==> src/rtl/adc_readout_seq_if.sv <==
`timescale 1ns/1ps
`default_nettype none
// ============================================================================
// Module   : adc_readout_seq_if
// Purpose  : Word-stream handshake between the readout sequencer and the
//            event builder. One 32-bit word moves per cycle at most, on any
//            clock edge where out_valid and out_ready are both high.
// Signals  : out_data  [31:0]  packed header / sample word (source -> sink)
//            out_valid         out_data holds a word      (source -> sink)
//            out_ready         sink accepts the word      (sink -> source)
// Modports : master = word source (sequencer), slave = word sink.
// Revision : 1.0  initial release
// ============================================================================
interface adc_readout_seq_if;
  logic [31:0] out_data;
  logic        out_valid;
  logic        out_ready;

  modport master (
    output out_data,
    output out_valid,
    input  out_ready
  );

  modport slave (
    input  out_data,
    input  out_valid,
    output out_ready
  );
endinterface : adc_readout_seq_if
`default_nettype wire

==> src/rtl/adc_readout_seq.sv <==
`timescale 1ns/1ps
`default_nettype none
// ============================================================================
// Module   : adc_readout_seq
// Purpose  : Readout sequencer behind the per-chip ADC deserializers. A
//            trigger starts a capture on every enabled chip; once all of
//            them have finished, each chip's buffer is drained in ascending
//            chip order and packed into 32-bit words:
//              header : {8'hA5, chip index (8b), N_SAMPLES[15:0]}
//              data   : {a, b} then {c, d}, each channel zero-extended to 16b
//            giving 1 + 2*N_SAMPLES words per enabled chip.
// Ports    : clk            system clock (only clock)
//            reset          asynchronous, active-low reset
//            trigger        single-cycle start request
//            chip_mask      per-chip enable, sampled when a trigger is accepted
//            begin_sample   one-cycle capture start pulse per chip
//            deser_busy     per-chip capture in progress
//            buffer_rdreq   per-chip buffer read strobe (data one cycle later)
//            buffer_data_*  flattened channel a/b/c/d buffer outputs,
//                           chip i at [i*ADC_W +: ADC_W]
//            out_if         word stream to the event builder (master side)
//            busy           sequencer not idle
//            timeout_err    sticky capture timeout, cleared by next accepted
//                           trigger
//            overrun_cnt    saturating count of triggers dropped while busy
// Revision : 1.0  initial release
// ============================================================================
module adc_readout_seq #(
  parameter int N_CHIPS   = 8,
  parameter int N_SAMPLES = 64,
  parameter int ADC_W     = 14,
  parameter int TIMEOUT   = 65535
) (
  input  logic                     clk,
  input  logic                     reset,
  input  logic                     trigger,
  input  logic [N_CHIPS-1:0]       chip_mask,
  output logic [N_CHIPS-1:0]       begin_sample,
  input  logic [N_CHIPS-1:0]       deser_busy,
  output logic [N_CHIPS-1:0]       buffer_rdreq,
  input  logic [N_CHIPS*ADC_W-1:0] buffer_data_a,
  input  logic [N_CHIPS*ADC_W-1:0] buffer_data_b,
  input  logic [N_CHIPS*ADC_W-1:0] buffer_data_c,
  input  logic [N_CHIPS*ADC_W-1:0] buffer_data_d,
  adc_readout_seq_if.master        out_if,
  output logic                     busy,
  output logic                     timeout_err,
  output logic [7:0]               overrun_cnt
);

  // --------------------------------------------------------------------------
  // Derived widths and constants
  // --------------------------------------------------------------------------
  localparam int CHIP_W = (N_CHIPS > 1) ? $clog2(N_CHIPS) : 1;
  localparam int CNT_W  = (N_SAMPLES > 1) ? $clog2(N_SAMPLES) : 1;
  localparam int TO_W   = $clog2(TIMEOUT + 1);

  localparam logic [CNT_W-1:0] LAST_SAMPLE = CNT_W'(N_SAMPLES - 1);
  localparam logic [TO_W-1:0]  TO_LAST     = TO_W'(TIMEOUT - 1);
  localparam logic [15:0]      HDR_NSAMP   = 16'(N_SAMPLES);
  localparam logic [7:0]       HDR_TAG     = 8'hA5;

  typedef enum logic [3:0] {
    S_IDLE      = 4'd0,
    S_ARM       = 4'd1,
    S_WAIT_DONE = 4'd2,
    S_HEADER    = 4'd3,
    S_READ      = 4'd4,
    S_CAPTURE   = 4'd5,
    S_EMIT_AB   = 4'd6,
    S_EMIT_CD   = 4'd7,
    S_NEXT_CHIP = 4'd8
  } state_t;

  // --------------------------------------------------------------------------
  // State and registered outputs
  // --------------------------------------------------------------------------
  state_t              state_q;
  logic [N_CHIPS-1:0]  mask_q;
  logic [CHIP_W-1:0]   chip_q;
  logic [CNT_W-1:0]    smp_cnt_q;
  logic [TO_W-1:0]     to_cnt_q;
  logic [ADC_W-1:0]    c_q;
  logic [ADC_W-1:0]    d_q;
  logic [31:0]         out_data_q;
  logic                out_valid_q;
  logic [N_CHIPS-1:0]  begin_sample_q;
  logic [N_CHIPS-1:0]  buffer_rdreq_q;
  logic                busy_q;
  logic                timeout_err_q;
  logic [7:0]          overrun_q;

  // --------------------------------------------------------------------------
  // Helpers
  // --------------------------------------------------------------------------
  function automatic logic [15:0] zext16(input logic [ADC_W-1:0] v);
    logic [15:0] r;
    r            = '0;
    r[ADC_W-1:0] = v;
    return r;
  endfunction

  function automatic logic [31:0] header_word(input logic [CHIP_W-1:0] ch);
    return {HDR_TAG, 8'(ch), HDR_NSAMP};
  endfunction

  // Lowest enabled chip (start of the drain) and the next enabled chip above
  // the current one. Scanning downwards lets the last hit win, which is the
  // lowest qualifying index in both cases.
  logic [CHIP_W-1:0] first_chip_d;
  logic [CHIP_W-1:0] next_chip_d;
  logic              next_found_d;

  always_comb begin
    first_chip_d = '0;
    next_chip_d  = '0;
    next_found_d = 1'b0;
    for (int i = N_CHIPS - 1; i >= 0; i--) begin
      if (mask_q[i]) begin
        first_chip_d = CHIP_W'(i);
      end
      if (mask_q[i] && (i > int'(chip_q))) begin
        next_chip_d  = CHIP_W'(i);
        next_found_d = 1'b1;
      end
    end
  end

  // Current chip's channel samples out of the flattened buffer buses.
  logic [ADC_W-1:0] smp_a;
  logic [ADC_W-1:0] smp_b;
  logic [ADC_W-1:0] smp_c;
  logic [ADC_W-1:0] smp_d;

  assign smp_a = buffer_data_a[int'(chip_q) * ADC_W +: ADC_W];
  assign smp_b = buffer_data_b[int'(chip_q) * ADC_W +: ADC_W];
  assign smp_c = buffer_data_c[int'(chip_q) * ADC_W +: ADC_W];
  assign smp_d = buffer_data_d[int'(chip_q) * ADC_W +: ADC_W];

  // Read strobe for the current chip; gated with the latched mask so a
  // disabled chip can never be strobed.
  logic [N_CHIPS-1:0] chip_onehot;
  assign chip_onehot = (N_CHIPS'(1) << chip_q) & mask_q;

  logic all_done;
  assign all_done = ((deser_busy & mask_q) == '0);

  // --------------------------------------------------------------------------
  // Sequencer
  // --------------------------------------------------------------------------
  always_ff @(posedge clk or negedge reset) begin
    if (!reset) begin
      state_q        <= S_IDLE;
      mask_q         <= '0;
      chip_q         <= '0;
      smp_cnt_q      <= '0;
      to_cnt_q       <= '0;
      c_q            <= '0;
      d_q            <= '0;
      out_data_q     <= '0;
      out_valid_q    <= 1'b0;
      begin_sample_q <= '0;
      buffer_rdreq_q <= '0;
      busy_q         <= 1'b0;
      timeout_err_q  <= 1'b0;
      overrun_q      <= '0;
    end else begin
      // Strobes are single-cycle unless a state below re-asserts them.
      begin_sample_q <= '0;
      buffer_rdreq_q <= '0;

      // Any trigger outside IDLE is dropped and counted.
      if (trigger && (state_q != S_IDLE) && (overrun_q != 8'hFF)) begin
        overrun_q <= overrun_q + 8'd1;
      end

      case (state_q)
        S_IDLE: begin
          if (trigger && (chip_mask != '0)) begin
            mask_q         <= chip_mask;
            timeout_err_q  <= 1'b0;
            // Launched at acceptance so the pulse is visible in ARM.
            begin_sample_q <= chip_mask;
            busy_q         <= 1'b1;
            state_q        <= S_ARM;
          end
        end

        S_ARM: begin
          to_cnt_q <= '0;
          state_q  <= S_WAIT_DONE;
        end

        S_WAIT_DONE: begin
          // to_cnt_q == 0 marks the guard cycle: the deserializers have not
          // yet had a chance to raise busy, so completion is not trusted.
          if ((to_cnt_q != '0) && all_done) begin
            chip_q      <= first_chip_d;
            out_data_q  <= header_word(first_chip_d);
            out_valid_q <= 1'b1;
            state_q     <= S_HEADER;
          end else if (to_cnt_q == TO_LAST) begin
            timeout_err_q <= 1'b1;
            busy_q        <= 1'b0;
            state_q       <= S_IDLE;
          end else begin
            to_cnt_q <= to_cnt_q + TO_W'(1);
          end
        end

        S_HEADER: begin
          if (out_if.out_ready) begin
            out_valid_q    <= 1'b0;
            smp_cnt_q      <= '0;
            buffer_rdreq_q <= chip_onehot;
            state_q        <= S_READ;
          end
        end

        S_READ: begin
          // Strobe is on the bus during this cycle; data follows next cycle.
          state_q <= S_CAPTURE;
        end

        S_CAPTURE: begin
          // a/b go straight into the output word; c/d are held for EMIT_CD.
          c_q         <= smp_c;
          d_q         <= smp_d;
          out_data_q  <= {zext16(smp_a), zext16(smp_b)};
          out_valid_q <= 1'b1;
          state_q     <= S_EMIT_AB;
        end

        S_EMIT_AB: begin
          if (out_if.out_ready) begin
            out_data_q <= {zext16(c_q), zext16(d_q)};
            state_q    <= S_EMIT_CD;
          end
        end

        S_EMIT_CD: begin
          if (out_if.out_ready) begin
            out_valid_q <= 1'b0;
            if (smp_cnt_q == LAST_SAMPLE) begin
              state_q <= S_NEXT_CHIP;
            end else begin
              smp_cnt_q      <= smp_cnt_q + CNT_W'(1);
              buffer_rdreq_q <= chip_onehot;
              state_q        <= S_READ;
            end
          end
        end

        S_NEXT_CHIP: begin
          if (next_found_d) begin
            chip_q      <= next_chip_d;
            out_data_q  <= header_word(next_chip_d);
            out_valid_q <= 1'b1;
            state_q     <= S_HEADER;
          end else begin
            busy_q  <= 1'b0;
            state_q <= S_IDLE;
          end
        end

        default: begin
          out_valid_q <= 1'b0;
          busy_q      <= 1'b0;
          state_q     <= S_IDLE;
        end
      endcase
    end
  end

  // --------------------------------------------------------------------------
  // Outputs
  // --------------------------------------------------------------------------
  assign begin_sample     = begin_sample_q;
  assign buffer_rdreq     = buffer_rdreq_q;
  assign out_if.out_data  = out_data_q;
  assign out_if.out_valid = out_valid_q;
  assign busy             = busy_q;
  assign timeout_err      = timeout_err_q;
  assign overrun_cnt      = overrun_q;

endmodule : adc_readout_seq
`default_nettype wire

==> src/flat_wrapper.sv <==
// flat-port wrapper written by rule: the top's interface ports become plain ports
module adc_readout_seq_flat 
#(
  parameter int N_CHIPS   = 8,
  parameter int N_SAMPLES = 64,
  parameter int ADC_W     = 14,
  parameter int TIMEOUT   = 65535
)
  (clk, reset, trigger, chip_mask, begin_sample, deser_busy, buffer_rdreq, buffer_data_a, buffer_data_b, buffer_data_c, buffer_data_d, busy, timeout_err, overrun_cnt, out_if_out_data, out_if_out_valid, out_if_out_ready);
  adc_readout_seq_if out_if_i ();
  input  logic clk;
  input  logic reset;
  input  logic trigger;
  input  logic [N_CHIPS-1:0] chip_mask;
  output logic [N_CHIPS-1:0] begin_sample;
  input  logic [N_CHIPS-1:0] deser_busy;
  output logic [N_CHIPS-1:0] buffer_rdreq;
  input  logic [N_CHIPS*ADC_W-1:0] buffer_data_a;
  input  logic [N_CHIPS*ADC_W-1:0] buffer_data_b;
  input  logic [N_CHIPS*ADC_W-1:0] buffer_data_c;
  input  logic [N_CHIPS*ADC_W-1:0] buffer_data_d;
  output logic busy;
  output logic timeout_err;
  output logic [7:0] overrun_cnt;
  output wire logic [$bits(out_if_i.out_data)-1:0] out_if_out_data;
  output wire logic [$bits(out_if_i.out_valid)-1:0] out_if_out_valid;
  input wire logic [$bits(out_if_i.out_ready)-1:0] out_if_out_ready;
  assign out_if_out_data = out_if_i.out_data;
  assign out_if_out_valid = out_if_i.out_valid;
  assign out_if_i.out_ready = out_if_out_ready;
  adc_readout_seq #(.N_CHIPS(N_CHIPS), .N_SAMPLES(N_SAMPLES), .ADC_W(ADC_W), .TIMEOUT(TIMEOUT)) u_core (.clk(clk), .reset(reset), .trigger(trigger), .chip_mask(chip_mask), .begin_sample(begin_sample), .deser_busy(deser_busy), .buffer_rdreq(buffer_rdreq), .buffer_data_a(buffer_data_a), .buffer_data_b(buffer_data_b), .buffer_data_c(buffer_data_c), .buffer_data_d(buffer_data_d), .out_if(out_if_i), .busy(busy), .timeout_err(timeout_err), .overrun_cnt(overrun_cnt));
endmodule
==> config.mk <==
export PLATFORM = ihp-sg13g2
export DESIGN_NAME = adc_readout_seq_flat
export DESIGN_NICKNAME = d
export VERILOG_FILES = /design/src/rtl/adc_readout_seq_if.sv /design/src/rtl/adc_readout_seq.sv /design/src/flat_wrapper.sv
export SDC_FILE = /design/constraint.sdc
export NUM_CORES = 1
export LEC_CHECK = 0
export ABC_CLOCK_PERIOD_IN_PS = 1300
export BUFFER_PORTS_ARGS = -buffer_cell sg13g2_buf_2
export CAP_MARGIN = 20
export CORE_ASPECT_RATIO = 0.7
export CORE_UTILIZATION = 40
export CTS_CLUSTER_DIAMETER = 80
export DETAILED_ROUTE_END_ITERATION = 10
export PLACE_DENSITY = 0.73
export SLEW_MARGIN = 0
export SYNTH_ARGS = -nofsm -noshare
export SYNTH_HDL_FRONTEND = slang
export SYNTH_SLANG_ARGS = --single-unit
==> constraint.sdc <==
create_clock -name clk -period 1.3 [get_ports clk]
set_input_delay 0.195 -clock clk [delete_from_list [all_inputs] [get_ports clk]]
set_output_delay 0.195 -clock clk [all_outputs]
set_load 0.02 [all_outputs]
======== Word-level counts from Yosys, hierarchy flattened ========
Cells that the tools add are included.
storage, ports and cells
  word-level logic and storage cells ...... 155
  register bits after elaboration ......... 124
  input port bits ......................... 468
  output and inout port bits .............. 59
operators by class
  eq/ne operators ......................... 24
  multiply operators ...................... 1
  bitwise gates (word level) .............. 4
  $lt $le $gt $ge ......................... 7
  mux-type cells .......................... 64
  add/sub/neg operators ................... 3
  shift operators ......................... 5
  reduce and logical (&&, ||, !) cells .... 33
operators by type and width
  operator               number
  $shiftx 112x32->14     4
  $pmux 32 s4            1
  $mux 32                3
  $mux 3                 17
  $mux 8                 5
  $pmux 4 s9             1
  $mux 16                2
  $pmux 16 s2            1
  $mux 4                 7
  $mux 6                 3
  $mux 1                 17
  $add 16x1->16 const B  1
  $and 8x8->8            2
  $eq 16x16->1 const B   1
  $eq 4x3->1 const B     4
  $pmux 8 s2             1
  $reduce_and 4->1       4
  $reduce_bool 16->1     1
  $ne 2x2->1 const B     7
  $gt 3x3->1 const A     4
  $pmux 6 s2             1
  $logic_and 1x1->1      11
  $ne 2x1->1 const B     5
  $reduce_and 5->1       2
  other kinds (28)       36

======== Logic depth before layout (Yosys ltp) ========
Gate-level depths: netlist of run 1.
  depth after elaboration ................. 11
  depth in mapped cells ................... 10
  mapped depth without buffers ............ 6

======== Least setup slack after synthesis of run 1 ========
OpenSTA, ideal clock, no wires.
  path type ............................... reg2reg
  from .................................... reg u_core.chip_q[2]
  to ...................................... reg u_core.c_q[2]
  library setup time ...................... 0.128 ns
  data required time ...................... 1.172 ns
  path buffers ............................ 4
  clock period less this slack ............ 1.280 ns
  stages on the path, launching flop included .. 8
  data arrival time ....................... 1.151 ns
  path slack .............................. 0.020 ns
  path through ............................ dfrbpq_1 buf_4 buf_4 buf_4 buf_2 mux4_1 a21oi_1 a21oi_1
between the ends
  cells in the longest elaborated chain, start to end .. 2
RTL lines
  element                 line                    RTL
  from (decl)             adc_readout_seq.sv:80   logic [CHIP_W-1:0] chip_q;
  from (signal assigned)  adc_readout_seq.sv:198  chip_q <= first_chip_d;
  from (signal assigned)  adc_readout_seq.sv:256  chip_q <= next_chip_d;
  $mul 3x3->6             adc_readout_seq.sv:137  assign smp_c = buffer_data_c[int'(chip_q) * ADC_W +: ADC_W];
  $shiftx 112x32->14      adc_readout_seq.sv:137
  to (signal assigned)    adc_readout_seq.sv:227  c_q <= smp_c;
  to (decl)               adc_readout_seq.sv:83   logic [ADC_W-1:0] c_q;
No other way between the ends.
A chain may end at the register's enable or synchronous reset.

======== Final worst setup path of run 1 ========
  from .................................... reg u_core.to_cnt_q[7]
  to ...................................... reg u_core.out_data_q[27], in the netlist u_core.out_if.out_data[27]
between the ends
  cells in the longest elaborated chain, start to end .. 4
RTL lines
  element                     line                    RTL
  from (decl)                 adc_readout_seq.sv:82   logic [TO_W-1:0] to_cnt_q;
  from (signal assigned)      adc_readout_seq.sv:207  to_cnt_q <= to_cnt_q + TO_W'(1);
  $reduce_bool 16->1          adc_readout_seq.sv:197  if ((to_cnt_q != '0) && all_done) begin
  $logic_and 1x1->1           adc_readout_seq.sv:197
  $ne 2x1->1 (no line)        -
  $reduce_and 4->1 (no line)  -
  to (signal assigned)        adc_readout_seq.sv:199  out_data_q <= header_word(first_chip_d);
  to (signal assigned)        adc_readout_seq.sv:229  out_data_q <= {zext16(smp_a), zext16(smp_b)};
  to (signal assigned)        adc_readout_seq.sv:236  out_data_q <= {zext16(c_q), zext16(d_q)};
  to (decl)                   adc_readout_seq.sv:85   logic [31:0] out_data_q;
No other way between the ends.

==> flow_summary.ini, run 1 <==
[finish]
final_layout_size_suffix_gt1_share_pct = 49.34
most_common_cell_after_layout_fill_and_taps_aside = sg13g2_buf_2
layout-area-overhead-vs-synth_pct = 56.16
antennaDiodeCount = 0
layout_common_cells = 567 x sg13g2_buf_2, 139 x sg13g2_buf_1, 112 x sg13g2_mux4_1
finish.net_count = 2050

[grt]
grtUsageTotal_pct = 13.23
grt-ovfl-total = 0
grt_first_pass_wirelength_um = 83240
grt_start_max_net_pins = 17
first_global_vias = 10400
grt_antenna_before_repair = 0

[worst_setup_path]
regToRegStartpoint = u_core.to_cnt_q[7]$_DFFE_PN0P_
crit_buf_inv = 5
worstPathRequired_ns = 1.53
arr_time_crit_path_ns = 1.62
critical_path_class = register to register
timing.critical_path.fanout_max = 8
worst_setup_path_startpoint = u_core.to_cnt_q[7]$_DFFE_PN0P_
cpMostUsedCell = sg13g2_buf_16
worstSetupEndpointType = register
cp-start-kind = register
worst_path_largest_cell_delay_ns = 0.19
cp_top_family = buffers and inverters
sequence_of_cells_on_the_critical_path = nor4_2 > nand4_1 > buf_2 > a21oi_2 > a221oi_1 > buf_8 > buf_16 > buf_16 > buf_16 > a21oi_2
crit_slowest_cell = sg13g2_dfrbpq_2

[cts]
clkLatencyLatePin_ns = 0.36
cts_buffer_depth = 3
clkTransAtPathRegs_ns = 0.02
clock_tree.root_cell = sg13g2_buf_8
total_clock_buffers_created_by_cts = 49
cts_sinks = 121
cts-htree-levels = 5
cts_tree = built

[routing]
drt_pre_antenna_iters = 5
via_per_inst = 6.076
drc_errors = 0
detail_route.wirelength_um = 58860
detailedRoute.firstIterationViolations = 491
antenna_violating_nets_post_route = 0
vias = 9643
detail_route.wl_per_cell_um = 37.09

[floorplan]
core_area_um2 = 40000
die_h_um = 203.6
die_x_um = 275.9
effective_utilization_at_floorplan_pct = 40.63
design.portCount = 527
placementRows = 44
tapcell_count = 0
area_of_the_die_um2 = 56180

[timing]
timing_max_transition_violations_final = 0
timing.fmax_mhz = 717.3
fanout_violations = 1
max-slew-margin-rel_pct = 89.13
finClkSkew_ns = 0.008277
final.period_utilization_pct = 107.2
worst_slew_pin_slew_ns = 0.2725
final-hold-violation-count = 0
post-route-worst-setup-slack_ns = -0.09407
setup_violations = 46
fin_crit_ns = 1.394
rsz0062_at_grt = true
totalNegativeSetupSlack_ns = -1.949

[place]
io_buffer_count = 523
place.gp.congestion = 0.6858
preCtsSetupSlack_ns = -0.2436
dp.final_hpwl_um = 50030

[logic_synthesis]
synthesis.area_um2 = 16250
yosysSeqAreaShare_pct = 36.48
synth.lib_cells_used.distinct = 37
synth_top_cells_by_area = sg13g2_dfrbpq_1 36%, sg13g2_mux4_1 26%, sg13g2_a21oi_1 5.2%
post_synth_inst_count = 822
synthesis.area_per_instance_um2 = 19.77
ys_warn_count = 1
share_of_the_synthesized_area_in_the_top_cell_type_pct = 36.48
ys_seq_elements = 121
synthDominantAreaCellType = sg13g2_dfrbpq_1

[power_and_ir_drop]
power_per_cell_area_nw_per_um2 = 901.3
leakagePower_nw = 1165
irDropWorstVdd_mv = 19.59

[outcome]
violations = max-fanout violations, negative setup slack
status = finished with violations

[worst_hold_path]
holdCritStartpoint = chip_mask[1]
min_path_type = primary input to register

[flow_run]
max_cap_violations = 0
-- timing repair --
action,4_1_cts,5_1_grt
gates cloned,0,0
pin swaps,19,32
hold buffers,6,0
endpoints found under the setup margin,83,95
hold endpoints to repair,6,0
setup buffers,21,10
resized for setup,67,86
-- per-stage QoR --
stage | power (W) | utilization [%] | hold WS (ns) | instance area [um2] | instances
final | 0.02287 | 63.45 | 0.02605 | 25380 | 1587
after global routing | 0.02392 | 63.45 | 0.01195 | 25380 | 1587
after CTS | 0.02180 | 61.74 | 0.009424 | 24690 | 1580
after detailed placement | 0.01616 | 56.41 | 0.2906 | 22560 | 1498
after global placement | 0.01599 | 56.36 | 0.2848 | 22540 | 1495
after floorplan | 0.01285 | - | 0.2697 | 16260 | 824
-- registers in the layout (all words and copies together), names as in the netlist --
name and count:
u_core.out_if.out_data 29, u_core.to_cnt_q 16, u_core.c_q 14, u_core.d_q 14
u_core.begin_sample 8, u_core.buffer_rdreq 8, u_core.mask_q 8, u_core.overrun_cnt 8
u_core.smp_cnt_q 6, u_core.state_q 4, u_core.chip_q 3, u_core.busy 1
u_core.out_if.out_valid 1, u_core.timeout_err 1
-- where the power goes --
part | internal (W) | switching (W) | total, W
clock | 0.00366 | 0.00148 | 0.00513
combinational | 0.00577 | 0.00444 | 0.0102
sequential | 0.00679 | 0.000733 | 0.00753
-- final cells by class --
cell class | instances | area (um2)
multi-input cells | 603 | 9509
fillers | 1927 | 14620
clock buffers | 49 | 1504
clock inverters | 7 | 38.10
repair buffers | 791 | 8270
tie cells | 3 | 21.77
flip-flops and latches | 121 | 5962
inverters | 13 | 70.76
-- routing by layer --
layer / up-vias / wire length (um) / GRT usage (%) / part of all wire [%]
Metal1: 4868 / - / - / -
Metal2: 4531 / 30030 / 30.93 / 51
Metal3: 242 / 27320 / 22.68 / 46
Metal4: 2 / 1487 / 0.1159 / 2.5
Metal5: - / 21 / 0 / 0.036
-- worst paths after layout --
path / endpoint / slack, ns / cells past startpoint
setup / recovery: u_core.out_if.out_data[27]$_DFFE_PN0P_ / -0.09 / 10
hold / removal: u_core.begin_sample[1]$_DFF_PN0_ / 0.03 / 2
setup reg to reg: u_core.out_if.out_data[27]$_DFFE_PN0P_ / -0.09 / 10
hold reg to reg: u_core.out_if.out_data[19]$_DFFE_PN0P_ / 0.29 / 2
max in group asynchronous: u_core.out_if.out_data[5]$_DFFE_PN0P_ / 0.79 / 3
min in group asynchronous: u_core.mask_q[6]$_DFFE_PN0P_ / 0.10 / 1
-- worst reg2reg max path, stage by stage, from the launching register on --
cell             delay (ns)
sg13g2_dfrbpq_2        0.19
sg13g2_nor4_2          0.15
sg13g2_nand4_1         0.18
sg13g2_buf_2           0.13
sg13g2_a21oi_2         0.09
sg13g2_a221oi_1        0.08
sg13g2_buf_8           0.14
sg13g2_buf_16          0.09
sg13g2_buf_16          0.07
sg13g2_buf_16          0.07
sg13g2_a21oi_2         0.06
-- synth_stat cells --
master and number:
sg13g2_a22oi_1 31, sg13g2_and3_1 8, sg13g2_buf_1 34, sg13g2_nor2_1 84
sg13g2_inv_1 13, sg13g2_nand2b_1 7, sg13g2_buf_2 25, sg13g2_a221oi_1 10
sg13g2_and2_1 50, sg13g2_xnor2_1 4, sg13g2_nand2_2 1, sg13g2_mux2_1 33
sg13g2_nor3_1 5, sg13g2_nor2_2 2, sg13g2_buf_4 15, sg13g2_xor2_1 14
sg13g2_buf_16 3, sg13g2_and4_2 1, sg13g2_and3_2 1, sg13g2_nor2b_2 1
sg13g2_dfrbpq_1 121, sg13g2_nor2b_1 17, sg13g2_mux4_1 112, sg13g2_nand3_1 16
sg13g2_a21oi_2 7, sg13g2_or2_1 5, sg13g2_nand3b_1 3, sg13g2_a21o_1 9
sg13g2_nand2_1 29, sg13g2_and4_1 6, sg13g2_nor4_2 2, sg13g2_nor4_1 9
sg13g2_o21ai_1 31, sg13g2_tielo 1, sg13g2_a21oi_1 93, sg13g2_nand4_1 12
sg13g2_buf_8 7
-- kinds of logic after synthesis --
logic type | after synthesis | share of synthesized area [%]
DFF | 121 | 36.48
xor gates and xnor gates | 18 | 1.608
muxes | 145 | 29.95
buffers and inverters | 97 | 6.544
and+or+nand+nor | 259 | 14.16
other | 1 | 0.04467
AOI/OAI and AO/OA | 181 | 11.22
Note: power is estimated with default switching activity, not from simulation.
==> run 2: changes to the inputs <==
- HOLD_SLACK_MARGIN: unset -> 0.08
- PLACE_DENSITY: 0.73 -> 0.82
==> flow_summary.ini, run 2 (synthesis gave the netlist of run 1 again) <==
[outcome]
status = finished with violations
violations = max-fanout violations, negative setup slack

[power_and_ir_drop]
netSwitchingFraction_pct = 29.78
comb_power_share_pct = 44.5
power_per_cell_area_nw_per_um2 = 900.4
leakagePower_nw = 1191
power_report.internal_total_w = 0.01601
irDropWorstVdd_mv = 26.61
p_sw_w = 0.006791
seq_power_share_pct = 32.9
power.clock.fraction_pct = 22.6

[routing]
detail_route.wirelength_um = 61230
antenna_violating_nets_post_route = 0
vias = 10100
drc_errors = 0
drt_pre_antenna_iters = 4
via_per_inst = 6.369
detailedRoute.firstIterationViolations = 649
detail_route.wl_per_cell_um = 38.61

[worst_hold_path]
min_path_type = primary input to register

[finish]
filler_cell_count = 1835
largest_reg_flops = 29
multi_input_comb_area_um2 = 9529
finish.net_count = 2049
most_common_cell_after_layout_fill_and_taps_aside = sg13g2_buf_2
final_design_area_no_fill_um2 = 25330
utilization_pct = 63.32
layout_common_cells = 571 x sg13g2_buf_2, 139 x sg13g2_buf_1, 112 x sg13g2_mux4_1
layout.area.seq_um2 = 5958
antennaDiodeCount = 0
final_layout_size_suffix_gt1_share_pct = 49.50
layout-area-overhead-vs-synth_pct = 55.85

[timing]
max-slew-margin-rel_pct = 89.87
rsz0062_at_grt = true
timing_max_transition_violations_final = 0
worst_slew_pin_slew_ns = 0.2539
post-route-worst-setup-slack_ns = -0.1429
fanout_violations = 1
final.period_utilization_pct = 111.0
final-hold-violation-count = 0
finClkSkew_ns = 0.01343
totalNegativeSetupSlack_ns = -2.872
timing.fmax_mhz = 693.1
setup_violations = 51
fin_crit_ns = 1.443

[worst_setup_path]
critical_path_class = register to register
worstSetupEndpointType = register
worstPathRequired_ns = 1.55
cp-start-kind = register
timing.critical_path.fanout_max = 4
arr_time_crit_path_ns = 1.70

[cts]
cts_sinks = 121
cts_buffer_depth = 3
cts-htree-levels = 5
clkLatencyLatePin_ns = 0.37
clkTransAtPathRegs_ns = 0.02
clock_tree.root_cell = sg13g2_buf_8
cts_tree = built
total_clock_buffers_created_by_cts = 49

[floorplan]
die_x_um = 275.9
placementRows = 44
design.portCount = 527
die_h_um = 203.6
core_area_um2 = 40000
tapcell_count = 0
area_of_the_die_um2 = 56180
effective_utilization_at_floorplan_pct = 40.63

[grt]
first_global_vias = 10550
grt_antenna_before_repair = 0
grtUsageTotal_pct = 13.64
grt-ovfl-total = 0
grt_first_pass_wirelength_um = 86170
grt_most_used_layer = Metal2
grt_start_max_net_pins = 17
use_metal3_pct = 22.80
gr-usage-metal2_pct = 32.29
grt_util_metal4_pct = 0.4637

[place]
dp.final_hpwl_um = 50340
area_post_placement_um2 = 22420
place.gp.congestion = 0.6873
io_buffer_count = 523

[flow_run]
max_cap_violations = 0
==> run 2: cell types whose count changed in the layout (fill, tap and decap cells not counted), moves of 3 or more <==
| cell | delta |
|---|---|
| sg13g2_nor2_2 | +3 |
| sg13g2_buf_8 | -4 |
| sg13g2_buf_2 | +4 |
| sg13g2_dlygate4sd3_1 | +3 |
| sg13g2_nor2_1 | -3 |
| sg13g2_buf_4 | -4 |
==> run 2: worst max-delay path: stages, from the launching register on <==
cell	delay, ns
sg13g2_dfrbpq_2	0.19
sg13g2_buf_8	0.07
sg13g2_nand4_1	0.20
sg13g2_nor4_2	0.19
sg13g2_nand4_1	0.21
sg13g2_buf_2	0.16
sg13g2_buf_8	0.09
sg13g2_nand3_1	0.05
sg13g2_xor2_1	0.11
sg13g2_nor2_1	0.04
==> run 2: repair_timing <==
item | 4_1_cts | 5_1_grt
hold endpoints to repair | 15 | 0
hold buffers | 9 | 0
gates cloned | 0 | 0
gates resized for setup | 87 | 62
setup buffers | 23 | 16
setup endpoints to repair | 67 | 102
pin swaps | 27 | 37
==> run 2: final timing paths <==
check | cells past startpoint | start | to | slack [ns]
setup / recovery | 9 | u_core.to_cnt_q[5]$_DFFE_PN0P_ | u_core.to_cnt_q[4]$_DFFE_PN0P_ | -0.14
hold / removal | 5 | trigger | u_core.overrun_cnt[0]$_DFFE_PN0P_ | 0.15
setup reg to reg | 9 | u_core.to_cnt_q[5]$_DFFE_PN0P_ | u_core.to_cnt_q[4]$_DFFE_PN0P_ | -0.14
hold reg to reg | 1 | u_core.overrun_cnt[5]$_DFFE_PN0P_ | u_core.overrun_cnt[5]$_DFFE_PN0P_ | 0.30
max in group asynchronous | 5 | reset | u_core.to_cnt_q[14]$_DFFE_PN0P_ | 0.22
min in group asynchronous | 2 | reset | u_core.mask_q[7]$_DFFE_PN0P_ | 0.47
==> run 2: cell type report <==
class | instances | share of cell area [%]
Clock buffer | 49 | 5.939
Timing Repair Buffer | 790 | 32.39
Tie cell | 3 | 0.08597
Inverter | 13 | 0.2794
Clock inverter | 7 | 0.1505
Sequential cell | 121 | 23.53
Multi-Input combinational cell | 603 | 37.63
==> run 2: power groups by stage <==
stage               clock network (W)  registers, W  logic, W
CTS                           0.00513       0.00750   0.00956
global placement                    0       0.00745   0.00857
finish                        0.00515       0.00750    0.0102
floorplan                           0       0.00745   0.00540
detailed placement                  0       0.00746   0.00873
global route                  0.00533       0.00762    0.0108
==> run 2: through the flow <==
stage	total power, W	setup WS, ns	std cells	hold slack (ns)
final	0.02280	-0.1429	1586	0.1465
after global routing	0.02371	-0.2322	1586	0.1483
after CTS	0.02219	-0.07401	1574	0.1458
after detailed placement	0.01619	-0.1835	1487	0.2908
after global placement	0.01602	-0.1575	1486	0.2807
after floorplan	0.01285	0.02042	824	0.2697
==> run 2: layer usage <==
| layer | wire length [um] | up-vias |
|---|---|---|
| Metal4 | 2629 | 6 |
| Metal3 | 27600 | 393 |
| Metal5 | 16 | - |
| Metal1 | - | 4876 |
| Metal2 | 30990 | 4826 |
==> run 3: changes to the inputs <==
- CORE_MARGIN: unset -> 25
- CTS_BUF_LIST: unset -> sg13g2_buf_2
==> flow_summary.ini, run 3 (synthesis gave the netlist of run 1 again) <==
[grt]
grtUsageTotal_pct = 12.46
grt_antenna_before_repair = 1
grt_start_max_net_pins = 17
grt_first_pass_wirelength_um = 87080
first_global_vias = 10330
grt-ovfl-total = 0

[worst_setup_path]
cp_top_family = buffers and inverters
r2r_cells = 10
regToRegStartpoint = u_core.mask_q[2]$_DFFE_PN0P_
crit-reg2reg-capture = u_core.out_if.out_data[9]$_DFFE_PN0P_
cp-start-kind = register
crit_slowest_cell = sg13g2_dfrbpq_2
sequence_of_cells_on_the_critical_path = buf_1 > or2_1 > a22oi_1 > and3_1 > a221oi_1 > buf_8 > buf_16 > buf_16 > buf_8 > a21oi_2
critical_path_class = register to register
worstPathRequired_ns = 1.62
arr_time_crit_path_ns = 1.69
worst_path_largest_cell_delay_ns = 0.22
worstSetupEndpointType = register
crit_buf_inv = 5
setup.reg_to_reg.worst_slack_ns = -0.07
timing.critical_path.fanout_max = 8

[cts]
cts_sinks = 121
clkTransAtPathRegs_ns = 0.06
total_clock_buffers_created_by_cts = 49
clock_tree.root_cell = sg13g2_buf_2
cts_tree = built
clkLatencyLatePin_ns = 0.44
cts_buffer_depth = 3
cts-htree-levels = 5

[place]
place.gp.congestion = 0.6666
io_buffer_count = 523
dp.final_hpwl_um = 55270

[power_and_ir_drop]
power_report.internal_total_w = 0.01308
power_per_cell_area_nw_per_um2 = 805.6
comb_power_share_pct = 52.6
power_w = 0.01939
power.clock.fraction_pct = 9.1
p_sw_w = 0.006309
seq_power_share_pct = 38.3
netSwitchingFraction_pct = 32.55
irDropWorstVdd_mv = 15.25
leakagePower_nw = 1207

[timing]
post-route-worst-setup-slack_ns = -0.06878
fin_crit_ns = 1.369
timing_max_transition_violations_final = 0
worst_slew_pin_slew_ns = 0.3335
max-slew-margin-rel_pct = 86.70
final-hold-violation-count = 0
rsz0062_at_grt = true
fanout_violations = 1
setup_violations = 33
finClkSkew_ns = 0.02397
timing.fmax_mhz = 730.6
final.period_utilization_pct = 105.3

[routing]
vias = 9826
detailedRoute.firstIterationViolations = 609
drt_pre_antenna_iters = 4
via_per_inst = 6.239
route.metal3.wl_um = 29060
dr_wl_metal4_um = 2066
detail_route.wirelength_um = 64050
wirelength_metal2_um = 32880
antenna_violating_nets_post_route = 0
detail_route.wl_per_cell_um = 40.67
drc_errors = 0

[outcome]
violations = max-fanout violations, negative setup slack
status = finished with violations

[finish]
layout-area-overhead-vs-synth_pct = 48.09
most_common_cell_after_layout_fill_and_taps_aside = sg13g2_buf_2
final_layout_size_suffix_gt1_share_pct = 48.70
utilization_pct = 60.29
layout_common_cells = 614 x sg13g2_buf_2, 137 x sg13g2_buf_1, 112 x sg13g2_mux4_1
multi_input_comb_area_um2 = 9522
finish.net_count = 2038
largest_reg_flops = 29
layout.area.seq_um2 = 5960
filler_cell_count = 1996
antennaDiodeCount = 0

[floorplan]
design.portCount = 527
core_area_um2 = 39920
tapcell_count = 0
die_h_um = 218.6
die_x_um = 290.9
effective_utilization_at_floorplan_pct = 40.71
area_of_the_die_um2 = 63600
placementRows = 44

[worst_hold_path]
hold_path_end = u_core.c_q[0]$_DFFE_PN0P_
holdCritStartpoint = buffer_data_c[56]
min_path_type = primary input to register
min_path_cells = 4

[flow_run]
max_cap_violations = 0
==> run 3: area by class of cell <==
class / count / area share, %
Clock buffer: 49 / 1.847
Clock inverter: 7 / 0.1583
Inverter: 13 / 0.2941
Multi-Input combinational cell: 603 / 39.57
Sequential cell: 121 / 24.77
Tie cell: 3 / 0.09048
Timing Repair Buffer: 779 / 33.27
==> run 3: worst register-to-register path, stage by stage, from the launching register on <==
cell	delay [ns]
sg13g2_dfrbpq_2	0.22
sg13g2_buf_1	0.08
sg13g2_or2_1	0.10
sg13g2_a22oi_1	0.09
sg13g2_and3_1	0.12
sg13g2_a221oi_1	0.21
sg13g2_buf_8	0.16
sg13g2_buf_16	0.09
sg13g2_buf_16	0.07
sg13g2_buf_8	0.07
sg13g2_a21oi_2	0.05
==> run 3: worst max path at each step <==
stage          cells after the start  slack, ns                            from                               endpoint
2_1_floorplan                      7       0.02    u_core.chip_q[2]$_DFFE_PN0P_              u_core.c_q[2]$_DFFE_PN0P_
3_3_place_gp                       7      -0.08  u_core.to_cnt_q[8]$_DFFE_PN0P_          u_core.state_q[0]$_DFFE_PN0P_
3_5_place_dp                       8      -0.17  u_core.to_cnt_q[7]$_DFFE_PN0P_         u_core.to_cnt_q[1]$_DFFE_PN0P_
4_1_cts                            9      -0.02  u_core.to_cnt_q[8]$_DFFE_PN0P_         u_core.timeout_err$_DFFE_PN0P_
5_1_grt                            9      -0.13  u_core.to_cnt_q[5]$_DFFE_PN0P_        u_core.to_cnt_q[13]$_DFFE_PN0P_
6_report                          10      -0.07    u_core.mask_q[2]$_DFFE_PN0P_  u_core.out_if.out_data[9]$_DFFE_PN0P_
==> run 3: metal layers <==
| metal | vias to the layer above | share of wire, % | track usage (%) |
|---|---|---|---|
| Metal1 | 4828 | - | - |
| Metal2 | 4659 | 51 | 29.06 |
| Metal3 | 333 | 45 | 21.21 |
| Metal4 | 6 | 3.2 | 0.3699 |
| Metal5 | - | 0.056 | 0 |
==> run 3: power by group through the flow <==
stage / clock [W] / combinational [W] / sequential (W)
final: 0.00176 / 0.0102 / 0.00742
after global routing: 0.00194 / 0.0108 / 0.00754
after CTS: 0.00175 / 0.00888 / 0.00740
after detailed placement: 0 / 0.00876 / 0.00745
after global placement: 0 / 0.00859 / 0.00742
after floorplan: 0 / 0.00540 / 0.00745
==> run 3: through the flow <==
stage / TNS, ns / hold WS [ns] / instances / cell area (um2) / setup slack (ns)
6_report: -1.375 / 0.1678 / 1575 / 24060 / -0.06878
5_1_grt: -4.507 / 0.1142 / 1575 / 24060 / -0.1346
4_1_cts: -0.02657 / 0.08673 / 1565 / 23260 / -0.01574
3_5_place_dp: -1.990 / 0.2872 / 1492 / 22440 / -0.1666
3_3_place_gp: -0.9542 / 0.2787 / 1491 / 22440 / -0.08145
2_1_floorplan: 0 / 0.2697 / 824 / 16260 / 0.02042
==> run 3: timing repair <==
| action | in CTS | in global routing |
|---|---|---|
| hold buffers | 9 | 1 |
| resized for setup | 30 | 102 |
| setup endpoints to repair | 50 | 78 |
| pin swaps | 12 | 19 |
| setup buffers | 8 | 9 |
| endpoints found under the hold margin | 18 | 3 |
| gates cloned | 0 | 0 |
